==> config.mk <==
export PLATFORM = asap7
export DESIGN_NAME = hazard_scoreboard
export DESIGN_NICKNAME = d
export VERILOG_FILES = /design/src/rtl/hazard_scoreboard.sv
export SDC_FILE = /design/constraint.sdc
export NUM_CORES = 1
export LEC_CHECK = 0
export BUFFER_PORTS_ARGS = -buffer_cell BUFx2_ASAP7_75t_R
export CORE_ASPECT_RATIO = 0.7
export CORE_MARGIN = 2
export CORE_UTILIZATION = 56
export CORNER = BC
export CTS_CLUSTER_SIZE = 16
export DETAILED_ROUTE_END_ITERATION = 10
export PLACE_DENSITY_LB_ADDON = 0.05
export REMOVE_ABC_BUFFERS = 1
export SLEW_MARGIN = 20
export SYNTH_ARGS = -nofsm -noshare
export SYNTH_HDL_FRONTEND = slang
export SYNTH_SLANG_ARGS = --single-unit
==> constraint.sdc <==
# times in ps, capacitances in fF
create_clock -name clk -period 292 [get_ports clk]
set_input_delay 43.8 -clock clk [delete_from_list [all_inputs] [get_ports clk]]
set_output_delay 43.8 -clock clk [all_outputs]
set_load 5 [all_outputs]
==> src/rtl/hazard_scoreboard.sv <==
// ID-stage hazard unit: a shift-register scoreboard of in-flight writes drives
// the stall and forward selects, and a local counter tracks mult/div occupancy.
module hazard_scoreboard #(
    parameter int NUM_STAGES = 3,
    parameter int AW         = 5,
    parameter int TW         = 3,
    parameter int TUSE_INF   = 7,
    parameter int MULT_LAT   = 5,
    parameter int DIV_LAT    = 10,
    parameter int SW         = 2
) (
    input  logic          clk,
    input  logic          rst_n,
    input  logic          id_valid,
    input  logic [AW-1:0] id_rs,
    input  logic [AW-1:0] id_rt,
    input  logic [TW-1:0] id_tuse_rs,
    input  logic [TW-1:0] id_tuse_rt,
    input  logic [AW-1:0] id_dst,
    input  logic [TW-1:0] id_tnew,
    input  logic          id_md_use,
    input  logic          id_md_start,
    input  logic          id_md_div,
    input  logic          flush,
    output logic          stall,
    output logic          clr_ex,
    output logic [SW-1:0] fwd_rs_sel,
    output logic [SW-1:0] fwd_rt_sel,
    output logic          md_busy
);

    localparam int MD_MAX = (MULT_LAT > DIV_LAT) ? MULT_LAT : DIV_LAT;
    localparam int MDW    = $clog2(MD_MAX + 1);

    logic [NUM_STAGES-1:0] v_q, v_d;
    logic [AW-1:0]         dst_q  [NUM_STAGES];
    logic [AW-1:0]         dst_d  [NUM_STAGES];
    logic [TW-1:0]         tnew_q [NUM_STAGES];
    logic [TW-1:0]         tnew_d [NUM_STAGES];
    logic [MDW-1:0]        md_cnt_q, md_cnt_d;

    logic          stall_rs, stall_rt, stall_md, issue;
    logic [SW-1:0] sel_rs, sel_rt;

    function automatic logic [TW-1:0] sat_dec(input logic [TW-1:0] x);
        return (x == '0) ? x : x - TW'(1);
    endfunction

    // Scan oldest to youngest so the youngest matching entry is the one kept.
    function automatic void lookup(input logic [AW-1:0] addr, input logic [TW-1:0] tuse,
                                   output logic stl, output logic [SW-1:0] sel);
        stl = 1'b0;
        sel = '0;
        if (id_valid && addr != '0 && tuse != TW'(TUSE_INF)) begin
            for (int i = NUM_STAGES - 1; i >= 0; i--) begin
                if (v_q[i] && dst_q[i] == addr) begin
                    sel = SW'(i + 1);
                    stl = (tnew_q[i] > tuse);
                end
            end
        end
    endfunction

    always_comb begin
        lookup(id_rs, id_tuse_rs, stall_rs, sel_rs);
        lookup(id_rt, id_tuse_rt, stall_rt, sel_rt);
    end

    assign md_busy    = (md_cnt_q != '0);
    assign stall_md   = md_busy & id_md_use & id_valid;
    assign stall      = stall_rs | stall_rt | stall_md;
    assign clr_ex     = stall;
    assign fwd_rs_sel = sel_rs;
    assign fwd_rt_sel = sel_rt;
    assign issue      = id_valid & ~stall & ~flush;

    always_comb begin
        v_d[0]    = issue & (id_dst != '0);
        dst_d[0]  = id_dst;
        tnew_d[0] = sat_dec(id_tnew);
        for (int i = 1; i < NUM_STAGES; i++) begin
            v_d[i]    = v_q[i-1];
            dst_d[i]  = dst_q[i-1];
            tnew_d[i] = sat_dec(tnew_q[i-1]);
        end
        if (flush) v_d = '0;
    end

    // The mult/div unit keeps running across a flush.
    always_comb begin
        md_cnt_d = md_cnt_q;
        if (issue && id_md_start)
            md_cnt_d = id_md_div ? MDW'(DIV_LAT) : MDW'(MULT_LAT);
        else if (md_cnt_q != '0)
            md_cnt_d = md_cnt_q - MDW'(1);
    end

    always_ff @(posedge clk or negedge rst_n) begin
        if (!rst_n) begin
            v_q      <= '0;
            md_cnt_q <= '0;
            for (int i = 0; i < NUM_STAGES; i++) tnew_q[i] <= '0;
        end else begin
            v_q      <= v_d;
            md_cnt_q <= md_cnt_d;
            for (int i = 0; i < NUM_STAGES; i++) tnew_q[i] <= tnew_d[i];
        end
    end

    always_ff @(posedge clk) begin
        for (int i = 0; i < NUM_STAGES; i++) dst_q[i] <= dst_d[i];
    end

endmodule

==> results of run 1 <==
==> sequential cells by signal, summed over array words and instances (netlist names) <==
name and cells:
dst_q 15, tnew_q 9, v_q 3, md_cnt_q 4
==> worst max-delay path by stage <==
| stage | start | endpoint | slack (ps) | depth (start not counted) |
|---|---|---|---|---|
| finish | dst_q[0][7] | clr_ex | 3 | 6 |
| global route | dst_q[0][7] | stall | -2 | 6 |
| CTS | dst_q[0][7] | stall | 2 | 6 |
| detailed placement | id_rs[2] | stall | 31 | 7 |
| global placement | id_rs[4] | clr_ex | 35 | 7 |
| floorplan | dst_q[0][9] | md_cnt_q[0] | 34 | 7 |
==> kinds of logic (layout without fill, tap and decap cells) <==
family,count (synthesis),count (layout)
simple gates,47,47
buf+inv,30,73
other cells,1,16
fa+ha+maj,5,5
xor+xnor,27,27
flops,31,31
compound gates,45,45
==> layer usage <==
metal | up-vias | GRT usage | part of all wire
M1 | 722 | - | -
M2 | 1013 | 0.120 | 0.38
M3 | 123 | 0.0985 | 0.44
M4 | 30 | 0.0242 | 0.12
M5 | 0 | 0.0250 | 0.055
M6 | 0 | 0 | 0
M7 | - | 0 | 0
==> repair_timing <==
action                     in CTS  in global routing
setup endpoints to repair       2                  2
setup buffers                   0                  1
resized for setup               1                  0
==> cell usage in the layout (no fill, tap or decap) <==
master,instances
BUFx2,42
INVx1,27
XOR2x2,19
OA21x2,19
DFFASRHQNx1,16
TIEHIx1,16
DFFHQNx1,15
AND3x1,8
NAND2x1,8
NOR2x1,8
AND4x1,6
XNOR2x1,6
AOI21x1,5
MAJx2,5
AND2x2,4
OA211x2,4
AO21x1,4
OR5x1,3
OAI22x1,3
OR3x1,3
OAI21x1,3
OR4x1,2
XNOR2x2,2
OR2x2,2
OA31x2,2
AO22x1,2
AO211x2,1
AO221x1,1
NAND3x1,1
AO221x2,1
NOR3x1,1
OR4x2,1
BUFx12,1
INVx3,1
INVx5,1
BUFx3,1
==> metrics by stage <==
step                total power [mW]  hold WS, ps
floorplan                      0.304         26.9
CTS                            0.447         3.01
finish                         0.446         3.98
global placement               0.334         39.7
detailed placement             0.337         40.5
global route                   0.459         1.42
==> area by class of cell <==
class                           count  area, um2
Inverter                           27       1.18
Clock inverter                      2      0.175
Fill cell                         238       12.3
Timing Repair Buffer               38       2.78
Sequential cell                    31       10.4
Tie cell                           16      0.700
Tap cell                           40       1.17
Multi-Input combinational cell    124       14.9
Clock buffer                        6      0.598
==> power groups by stage <==
stage	Clock [mW]	Combinational (mW)	Sequential, mW
finish	0.113	0.147	0.187
global route	0.117	0.153	0.188
detailed placement	0	0.146	0.191
global placement	0	0.143	0.191
floorplan	0	0.116	0.189
CTS	0.113	0.147	0.187
==> out/metrics.cfg, run 1 <==
[outcome]
status = completed

[logic_synthesis]
yosysMostFrequentCell = INVx1
synth_top_area_share = 0.226
synth_fa_ha_area_frac = 0.0244
synthFlopType = DFFASRHQNx1
yosysWarningCount = 2
synth.avg_cell_area_um2 = 0.144
seq_area_frac_synth = 0.388
yosys.area_share.simple = 0.167
synth_area_leaders = DFFASRHQNx1, DFFHQNx1, XOR2x2
synth_comb_area_leader = compound AO/OA/AOI/OAI gates
yosys.area.top_type = DFFASRHQNx1
synth_xor_xnor_area_share = 0.164
synth_commonest_cells = INVx1, OA21x2, XOR2x2, DFFASRHQNx1, DFFHQNx1
syn_inst = 186
syn-cell-area_um2 = 26.9
async_reset_ff_frac = 0.516
synth_compound_area_frac = 0.199
synth.distinct_cells = 32
ys_seq_elements = 31

[cts]
clk_latency_ps = 38
path_clk_slew_ps = 23
cts-htree-levels = 2
clock-sinks = 31
cts_tree = done
hold_buffers = 0
clockRootBuffer = BUFx2
cts_buffer_depth = 2
numCtsBuffers = 5

[pwr]
power_frac_comb = 0.329
power.density_mw_per_mm2 = 14000
p_switching_uw = 152
irDropWorstVdd_v = 0.00346
p_clk_frac = 0.252
power.internal_uw = 294
power.leakage_nw = 17.7
power_frac_seq = 0.419
switching_share = 0.341

[worst_setup_path]
crit_top_cell = AND4x1
path_cells = XOR2x2 -> AND4x1 -> AND4x1 -> AO211x2 -> AO221x2 -> BUFx2
crit_arrival_ps = 245
path_buf_inv = 1
reg2reg_depth = 7
cp-start-kind = register
required_ps = 248
path_class = register to primary output
rrSetupSlack_ps = 49
crit_slowest_cell = DFFHQNx1
critPathTopFamily = simple AND/OR/NAND/NOR gates
crit_path_max_fanout = 5
critPathMaxStageDelay_ps = 52
r2r-end = md_cnt_q[2]
endpoint_kind = primary output
r2r-start = dst_q[0][2]

[timing]
finalCriticalPeriod_ps = 289
finalSetupTns_ps = 0
fmax_mhz = 3460
postLayoutSetupSlackWorst_ps = 2.95
skew_ps = 2.83
fin_crit_sh = 0.990
worst_slew_pin_slew_ps = 54.0
rsz0062_at_grt = true
slew_violations = 0
hold_viol = 0
slew_headroom = 0.831
finalSetupViolCount = 0

[worst_hold_path]
holdPathEnd = dst_q[0][1]
min_from = id_dst[1]
holdPathStages = 1
hold_class = primary input to register

[place]
port_buffers = 37
dp_hpwl_um = 459
placed_area_um2 = 31.1
gp_congestion = 0.599
place_ws_ps = 31.2
dpl.cell_count = 275

[route]
m2Wirelength_um = 201
dr.pass1.iters = 2
drt-total-wl_um = 532
vias = 1888
wire_per_inst_um = 1.87
m4_length_um = 66
drc = 0
drt_iter0_markers = 62
route.m3.wl_um = 234
via_per_inst = 6.65
ant_nets = 0

[global_routing]
overflow = 0
grt_pass1_wl_um = 841
groute.usage.overall = 0.0543
grt_pass1_vias = 1804
grt_max_degree = 17

[final_layout]
fin_nets = 274
fin_cells = 284
final_layout_size_suffix_gt1_frac = 0.434
finish.instance_area_um2 = 32.0
synthToLayoutAreaGrowth_pct = 19.0
finish.utilization = 0.721
n_antenna_cell = 0

[die]
rows = 20
chipHeight_um = 9.80
die_x_um = 12.3
core_um2 = 44.3
die-area_um2 = 120
ioPinCount = 38
start_util = 0.606

[run]
maxCapViolCount = 0

No activity file was read; power rests on OpenSTA's default activity.
==> run 2: changes to the inputs <==
- CORE_UTILIZATION: 56 -> 58
- CTS_BUF_LIST: not set -> BUFx4_ASAP7_75t_R
==> run 2 against run 1 <==
Compared with the run above:
- non-clock buffer count is 1 lower
- die area is 2.2% lower
- worst setup slack worse by 0.38 ps
- register-to-register slack hardly changed
- critical path depth stayed put
- hold slack worse by 1.7 ps
==> out/metrics.cfg, run 2 (synthesis results as in run 1) <==
[outcome]
status = completed  ; unchanged

[worst_setup_path]
crit_arrival_ps = 246  ; was 245 ps
path_buf_inv = 1  ; unchanged
crit_slowest_cell = DFFHQNx1  ; unchanged
reg2reg_depth = 7  ; unchanged
critPathTopFamily = compound AO/OA/AOI/OAI gates  ; was simple AND/OR/NAND/NOR gates
endpoint_kind = primary output  ; unchanged
crit_path_max_fanout = 5  ; unchanged
path_class = register to primary output  ; unchanged
cp.depth = 6  ; unchanged
cp-start-kind = register  ; unchanged
path_cells = AO22x1 -> OR5x1 -> OR2x2 -> OA21x2 -> AO221x2 -> BUFx2  ; was XOR2x2 -> AND4x1 -> AND4x1 -> AO211x2 -> AO221x2 -> BUFx2
critPathMaxStageDelay_ps = 50  ; was 52 ps
required_ps = 248  ; about the same

[die]
core_um2 = 43.4  ; was 44.3 um2
die-area_um2 = 118  ; was 120 um2
rows = 20  ; unchanged
die_x_um = 12.1  ; was 12.3 um
start_util = 0.618  ; was 0.606
ioPinCount = 38  ; unchanged
chipHeight_um = 9.70  ; was 9.80 um

[pwr]
irDropWorstVdd_v = 0.00364  ; was 0.00346 V
power.density_mw_per_mm2 = 14000  ; about the same
power.leakage_nw = 17.6  ; was 17.7 nW
total_power_uw = 445  ; was 446 uW

[timing]
finalSetupViolCount = 0  ; unchanged
rsz0062_at_grt = true  ; unchanged
hold_viol = 0  ; unchanged
skew_ps = 2.44  ; was 2.83 ps
fin_crit_sh = 0.991  ; was 0.990
slew_violations = 0  ; unchanged
finalCriticalPeriod_ps = 289  ; about the same
finalSetupTns_ps = 0  ; unchanged
worst_slew_pin_slew_ps = 50.3  ; was 54.0 ps
slew_headroom = 0.843  ; was 0.831
fmax_mhz = 3460  ; about the same

[global_routing]
grt_pass1_wl_um = 845  ; was 841 um
overflow = 0  ; unchanged
groute.usage.overall = 0.0555  ; was 0.0543
grt_max_degree = 17  ; unchanged
grt_pass1_vias = 1745  ; was 1804

[final_layout]
synthToLayoutAreaGrowth_pct = 18.6  ; was 19.0%
fin_nets = 273  ; was 274
reg_top3 = dst_q: 15 flops, tnew_q: 9 flops, md_cnt_q: 4 flops  ; unchanged
layout_commonest_cell = BUFx2  ; unchanged
fin_cells = 283  ; was 284
largest_reg_flops = 15  ; unchanged
top_register = dst_q  ; unchanged
finish.instance_area_um2 = 31.9  ; was 32.0 um2
final_layout_size_suffix_gt1_frac = 0.432  ; was 0.434
finish.utilization = 0.734  ; was 0.721
most-common-layout-cells = BUFx2, INVx1, XOR2x2, OA21x2  ; unchanged
n_antenna_cell = 0  ; unchanged

[route]
vias = 1898  ; was 1888
ant_nets = 0  ; unchanged
dr.pass1.iters = 3  ; was 2
drt-total-wl_um = 542  ; was 532 um
drc = 0  ; unchanged
drt_iter0_markers = 20  ; was 62
wire_per_inst_um = 1.92  ; was 1.87 um
via_per_inst = 6.71  ; was 6.65

[cts]
hold_buffers = 0  ; unchanged
cts-htree-levels = 2  ; unchanged
clockRootBuffer = BUFx4  ; was BUFx2
path_clk_slew_ps = 16  ; was 23 ps
numCtsBuffers = 5  ; unchanged
cts_tree = done  ; unchanged
clk_latency_ps = 41  ; was 38 ps
cts_buffer_depth = 2  ; unchanged
clock-sinks = 31  ; unchanged

[place]
dpl.cell_count = 275  ; unchanged
gp_congestion = 0.594  ; was 0.599
placed_area_um2 = 31.1  ; unchanged
dp_hpwl_um = 462  ; was 459 um
port_buffers = 37  ; unchanged

[worst_hold_path]
hold_class = primary input to register  ; unchanged
holdPathStages = 1  ; unchanged

[run]
maxCapViolCount = 0  ; unchanged

run 2: what timing repair did:
| item | 4_1_cts | 5_1_grt |
|---|---|---|
| gates resized for setup | 0 | 1 |
| pin swaps | 0 | 0 |
| setup buffers | 0 | 0 |
| setup endpoints to repair | 2 | 2 |
| gates cloned | 0 | 0 |
run 2: through the flow:
| step | worst slack [ps] | hold WS, ps |
|---|---|---|
| 2_1_floorplan | 34.3 | 26.9 |
| 3_3_place_gp | 35.4 | 39.6 |
| 3_5_place_dp | 32.0 | 40.8 |
| 4_1_cts | -0.455 | 2.02 |
| 5_1_grt | -1.62 | 0.607 |
| 6_report | 2.58 | 2.28 |
run 2: layout make-up:
cell class	instances	area, um2
flip-flops and latches	31	10.4
multi-input cells	124	14.9
clock inverters	3	0.248
clock buffers	5	0.510
tie cells	16	0.700
repair buffers	37	2.70
well taps	40	1.17
inverters	27	1.18
fillers	211	11.6
run 2: worst paths after layout:
check / to / slack (ps) / from
setup / recovery: clr_ex / 3 / dst_q[0][2]
hold / removal: dst_q[0][2] / 2 / id_dst[2]
setup reg to reg: md_cnt_q[2] / 49 / dst_q[0][2]
hold reg to reg: dst_q[0][11] / 39 / dst_q[0][6]
max in group asynchronous: v_q[2] / 274 / rst_n
min in group asynchronous: tnew_q[3] / 7 / rst_n
run 2: report_power, final:
part	internal, mW	switching [mW]	total (mW)
clock network	0.0474	0.0631	0.110
registers	0.164	0.0244	0.188
logic	0.0801	0.0667	0.147
run 2: routing by layer:
layer	routed length, um	global-route usage	part of all wire	up-vias
M3	251	0.104	0.46	135
M1	-	-	-	723
M7	0	0	0	-
M4	58	0.0220	0.11	28
M2	207	0.125	0.38	1012
M5	25	0.0208	0.046	0
M6	0	0	0	0
==> run 3: changes to the inputs <==
- CORE_UTILIZATION: 58 -> 55
==> run 3 against run 2 <==
Compared with the run above:
- cell area grew 1.0%
- largest power group unchanged
- via count shrank 0.37%
- critical path depth is the same
- clock skew shrank 0.34 ps
- non-clock buffer count grew 2
- final cell count grew 1.4%
- global-route usage shrank 0.13 points
- sequential share of layout area shrank 0.33 points
- clock power is essentially flat
==> out/metrics.cfg, run 3 (synthesis results as in run 1) <==
[route]
wire_per_inst_um = 1.87  ; was 1.92 um
drt-total-wl_um = 536  ; was 542 um
drc = 0  ; unchanged
vias = 1891  ; was 1898
drt_iter0_markers = 69  ; was 20
via_per_inst = 6.59  ; was 6.71
ant_nets = 0  ; unchanged
dr.pass1.iters = 4  ; was 3

[pwr]
irDropWorstVdd_v = 0.00432  ; was 0.00364 V
power.density_mw_per_mm2 = 13900  ; was 14000 mW/mm2
power.leakage_nw = 17.9  ; was 17.6 nW
switching_share = 0.343  ; was 0.346
power_frac_comb = 0.335  ; was 0.330
power.internal_uw = 294  ; was 291 uW
p_switching_uw = 153  ; was 154 uW
power_frac_seq = 0.419  ; was 0.422
total_power_uw = 447  ; was 445 uW
p_clk_frac = 0.246  ; was 0.248

[outcome]
status = completed  ; unchanged

[global_routing]
grt_pass1_wl_um = 853  ; was 845 um
overflow = 0  ; unchanged
grt_pass1_vias = 1770  ; was 1745
groute.usage.overall = 0.0542  ; was 0.0555
grt_max_degree = 17  ; unchanged

[final_layout]
most-common-layout-cells = BUFx2, INVx1, XOR2x2, OA21x2  ; unchanged
reg_top3 = dst_q: 15 flops, tnew_q: 9 flops, md_cnt_q: 4 flops  ; unchanged
finish.utilization = 0.687  ; was 0.734
n_antenna_cell = 0  ; unchanged
final_layout_size_suffix_gt1_frac = 0.437  ; was 0.432
layout_commonest_cell = BUFx2  ; unchanged
top_register = dst_q  ; unchanged
fin_nets = 275  ; was 273
largest_reg_flops = 15  ; unchanged
synthToLayoutAreaGrowth_pct = 19.8  ; was 18.6%

[worst_hold_path]
min_from = id_dst[2]  ; unchanged
hold_class = primary input to register  ; unchanged
holdPathEnd = dst_q[0][2]  ; unchanged
holdPathStages = 1  ; unchanged

[cts]
clk_latency_ps = 41  ; about the same
cts-htree-levels = 2  ; unchanged
hold_buffers = 0  ; unchanged
clock-sinks = 31  ; unchanged
path_clk_slew_ps = 16  ; about the same
cts_buffer_depth = 2  ; unchanged
numCtsBuffers = 5  ; unchanged
clockRootBuffer = BUFx4  ; unchanged
cts_tree = done  ; unchanged

[die]
chipHeight_um = 9.85  ; was 9.70 um
start_util = 0.574  ; was 0.618
core_um2 = 46.8  ; was 43.4 um2
die_x_um = 12.4  ; was 12.1 um
die-area_um2 = 122  ; was 118 um2
ioPinCount = 38  ; unchanged
rows = 21  ; was 20

[worst_setup_path]
path_cells = XOR2x2 -> AND4x1 -> AND4x1 -> AO211x2 -> AO221x2 -> BUFx4f  ; was AO22x1 -> OR5x1 -> OR2x2 -> OA21x2 -> AO221x2 -> BUFx2
critPathTopFamily = simple AND/OR/NAND/NOR gates  ; was compound AO/OA/AOI/OAI gates
crit_slowest_cell = DFFHQNx1  ; unchanged
reg2reg_depth = 8  ; was 7
critPathMaxStageDelay_ps = 50  ; about the same
r2r-end = md_cnt_q[1]  ; was md_cnt_q[2]
required_ps = 248  ; about the same
path_buf_inv = 1  ; unchanged
crit_top_cell = AND4x1
rrSetupSlack_ps = 43  ; was 49 ps
r2r-start = dst_q[0][2]  ; unchanged
cp-start-kind = register  ; unchanged
path_class = register to primary output  ; unchanged
crit_path_max_fanout = 5  ; unchanged
endpoint_kind = primary output  ; unchanged
crit_arrival_ps = 241  ; was 246 ps

[timing]
finalSetupTns_ps = 0  ; unchanged
slew_violations = 0  ; unchanged
fmax_mhz = 3510  ; was 3460 MHz
skew_ps = 2.10  ; was 2.44 ps
finalCriticalPeriod_ps = 285  ; was 289 ps
rsz0062_at_grt = false  ; was true
postLayoutSetupSlackWorst_ps = 7.10  ; was 2.58 ps
hold_viol = 0  ; unchanged
fin_crit_sh = 0.976  ; was 0.991
worst_slew_pin_slew_ps = 52.8  ; was 50.3 ps
finalSetupViolCount = 0  ; unchanged
slew_headroom = 0.835  ; was 0.843

[place]
gp_congestion = 0.604  ; was 0.594
place_ws_ps = 33.0  ; was 32.0 ps
port_buffers = 37  ; unchanged
dp_hpwl_um = 457  ; was 462 um

[run]
maxCapViolCount = 0  ; unchanged

## run 3: cell types whose count changed in the layout (fill, tap and decap cells not counted)
cell	delta
BUFx2	-2
BUFx3	+2
BUFx4f	+2
INVx4	+2
INVx3	-1
INVx5	-1
## run 3: final cells by class
class                           count  area (um2)
Sequential cell                    31        10.4
Multi-Input combinational cell    124        14.9
Tie cell                           16       0.700
Timing Repair Buffer               39        2.96
Clock inverter                      3       0.248
Tap cell                           42        1.22
Inverter                           27        1.18
Fill cell                         248        14.7
Clock buffer                        5       0.510
## run 3: how the worst max path moves through the flow
stage,startpoint,end,slack [ps],cells after the start
2_1_floorplan,dst_q[0][9],md_cnt_q[0],34,7
3_3_place_gp,id_rs[4],stall,35,7
3_5_place_dp,id_rs[2],clr_ex,33,7
4_1_cts,dst_q[0][9],clr_ex,-0.8,6
5_1_grt,dst_q[0][7],clr_ex,0.04,6
6_report,dst_q[0][7],clr_ex,7,6
## run 3: per-layer routing
layer	vias to the layer above	GRT usage	wire (um)
M1	724	-	-
M2	1008	0.123	213
M3	125	0.0990	236
M4	34	0.0250	60
M5	0	0.0188	25
M6	0	0	0
M7	-	0	0
## run 3: metrics by stage
step | hold slack (ps) | std cells | cell area [um2]
floorplan | 26.9 | 198 | 27.2
CTS | 1.75 | 285 | 31.9
global route | 0.0106 | 287 | 32.2
detailed placement | 40.0 | 277 | 31.2
global placement | 39.8 | 277 | 31.2
finish | 2.10 | 287 | 32.2
## run 3: what timing repair did
item | in CTS | in global routing
pin swaps | 0 | 1
resized for setup | 0 | 5
setup buffers | 0 | 2
hold endpoints to repair | 0 | 0
setup endpoints to repair | 2 | 2
## run 3: power groups by stage
stage / sequential, mW / combinational, mW / clock, mW
3_5_place_dp: 0.191 / 0.145 / 0
3_3_place_gp: 0.191 / 0.143 / 0
4_1_cts: 0.187 / 0.146 / 0.112
2_1_floorplan: 0.189 / 0.116 / 0
5_1_grt: 0.189 / 0.156 / 0.117
6_report: 0.188 / 0.150 / 0.110
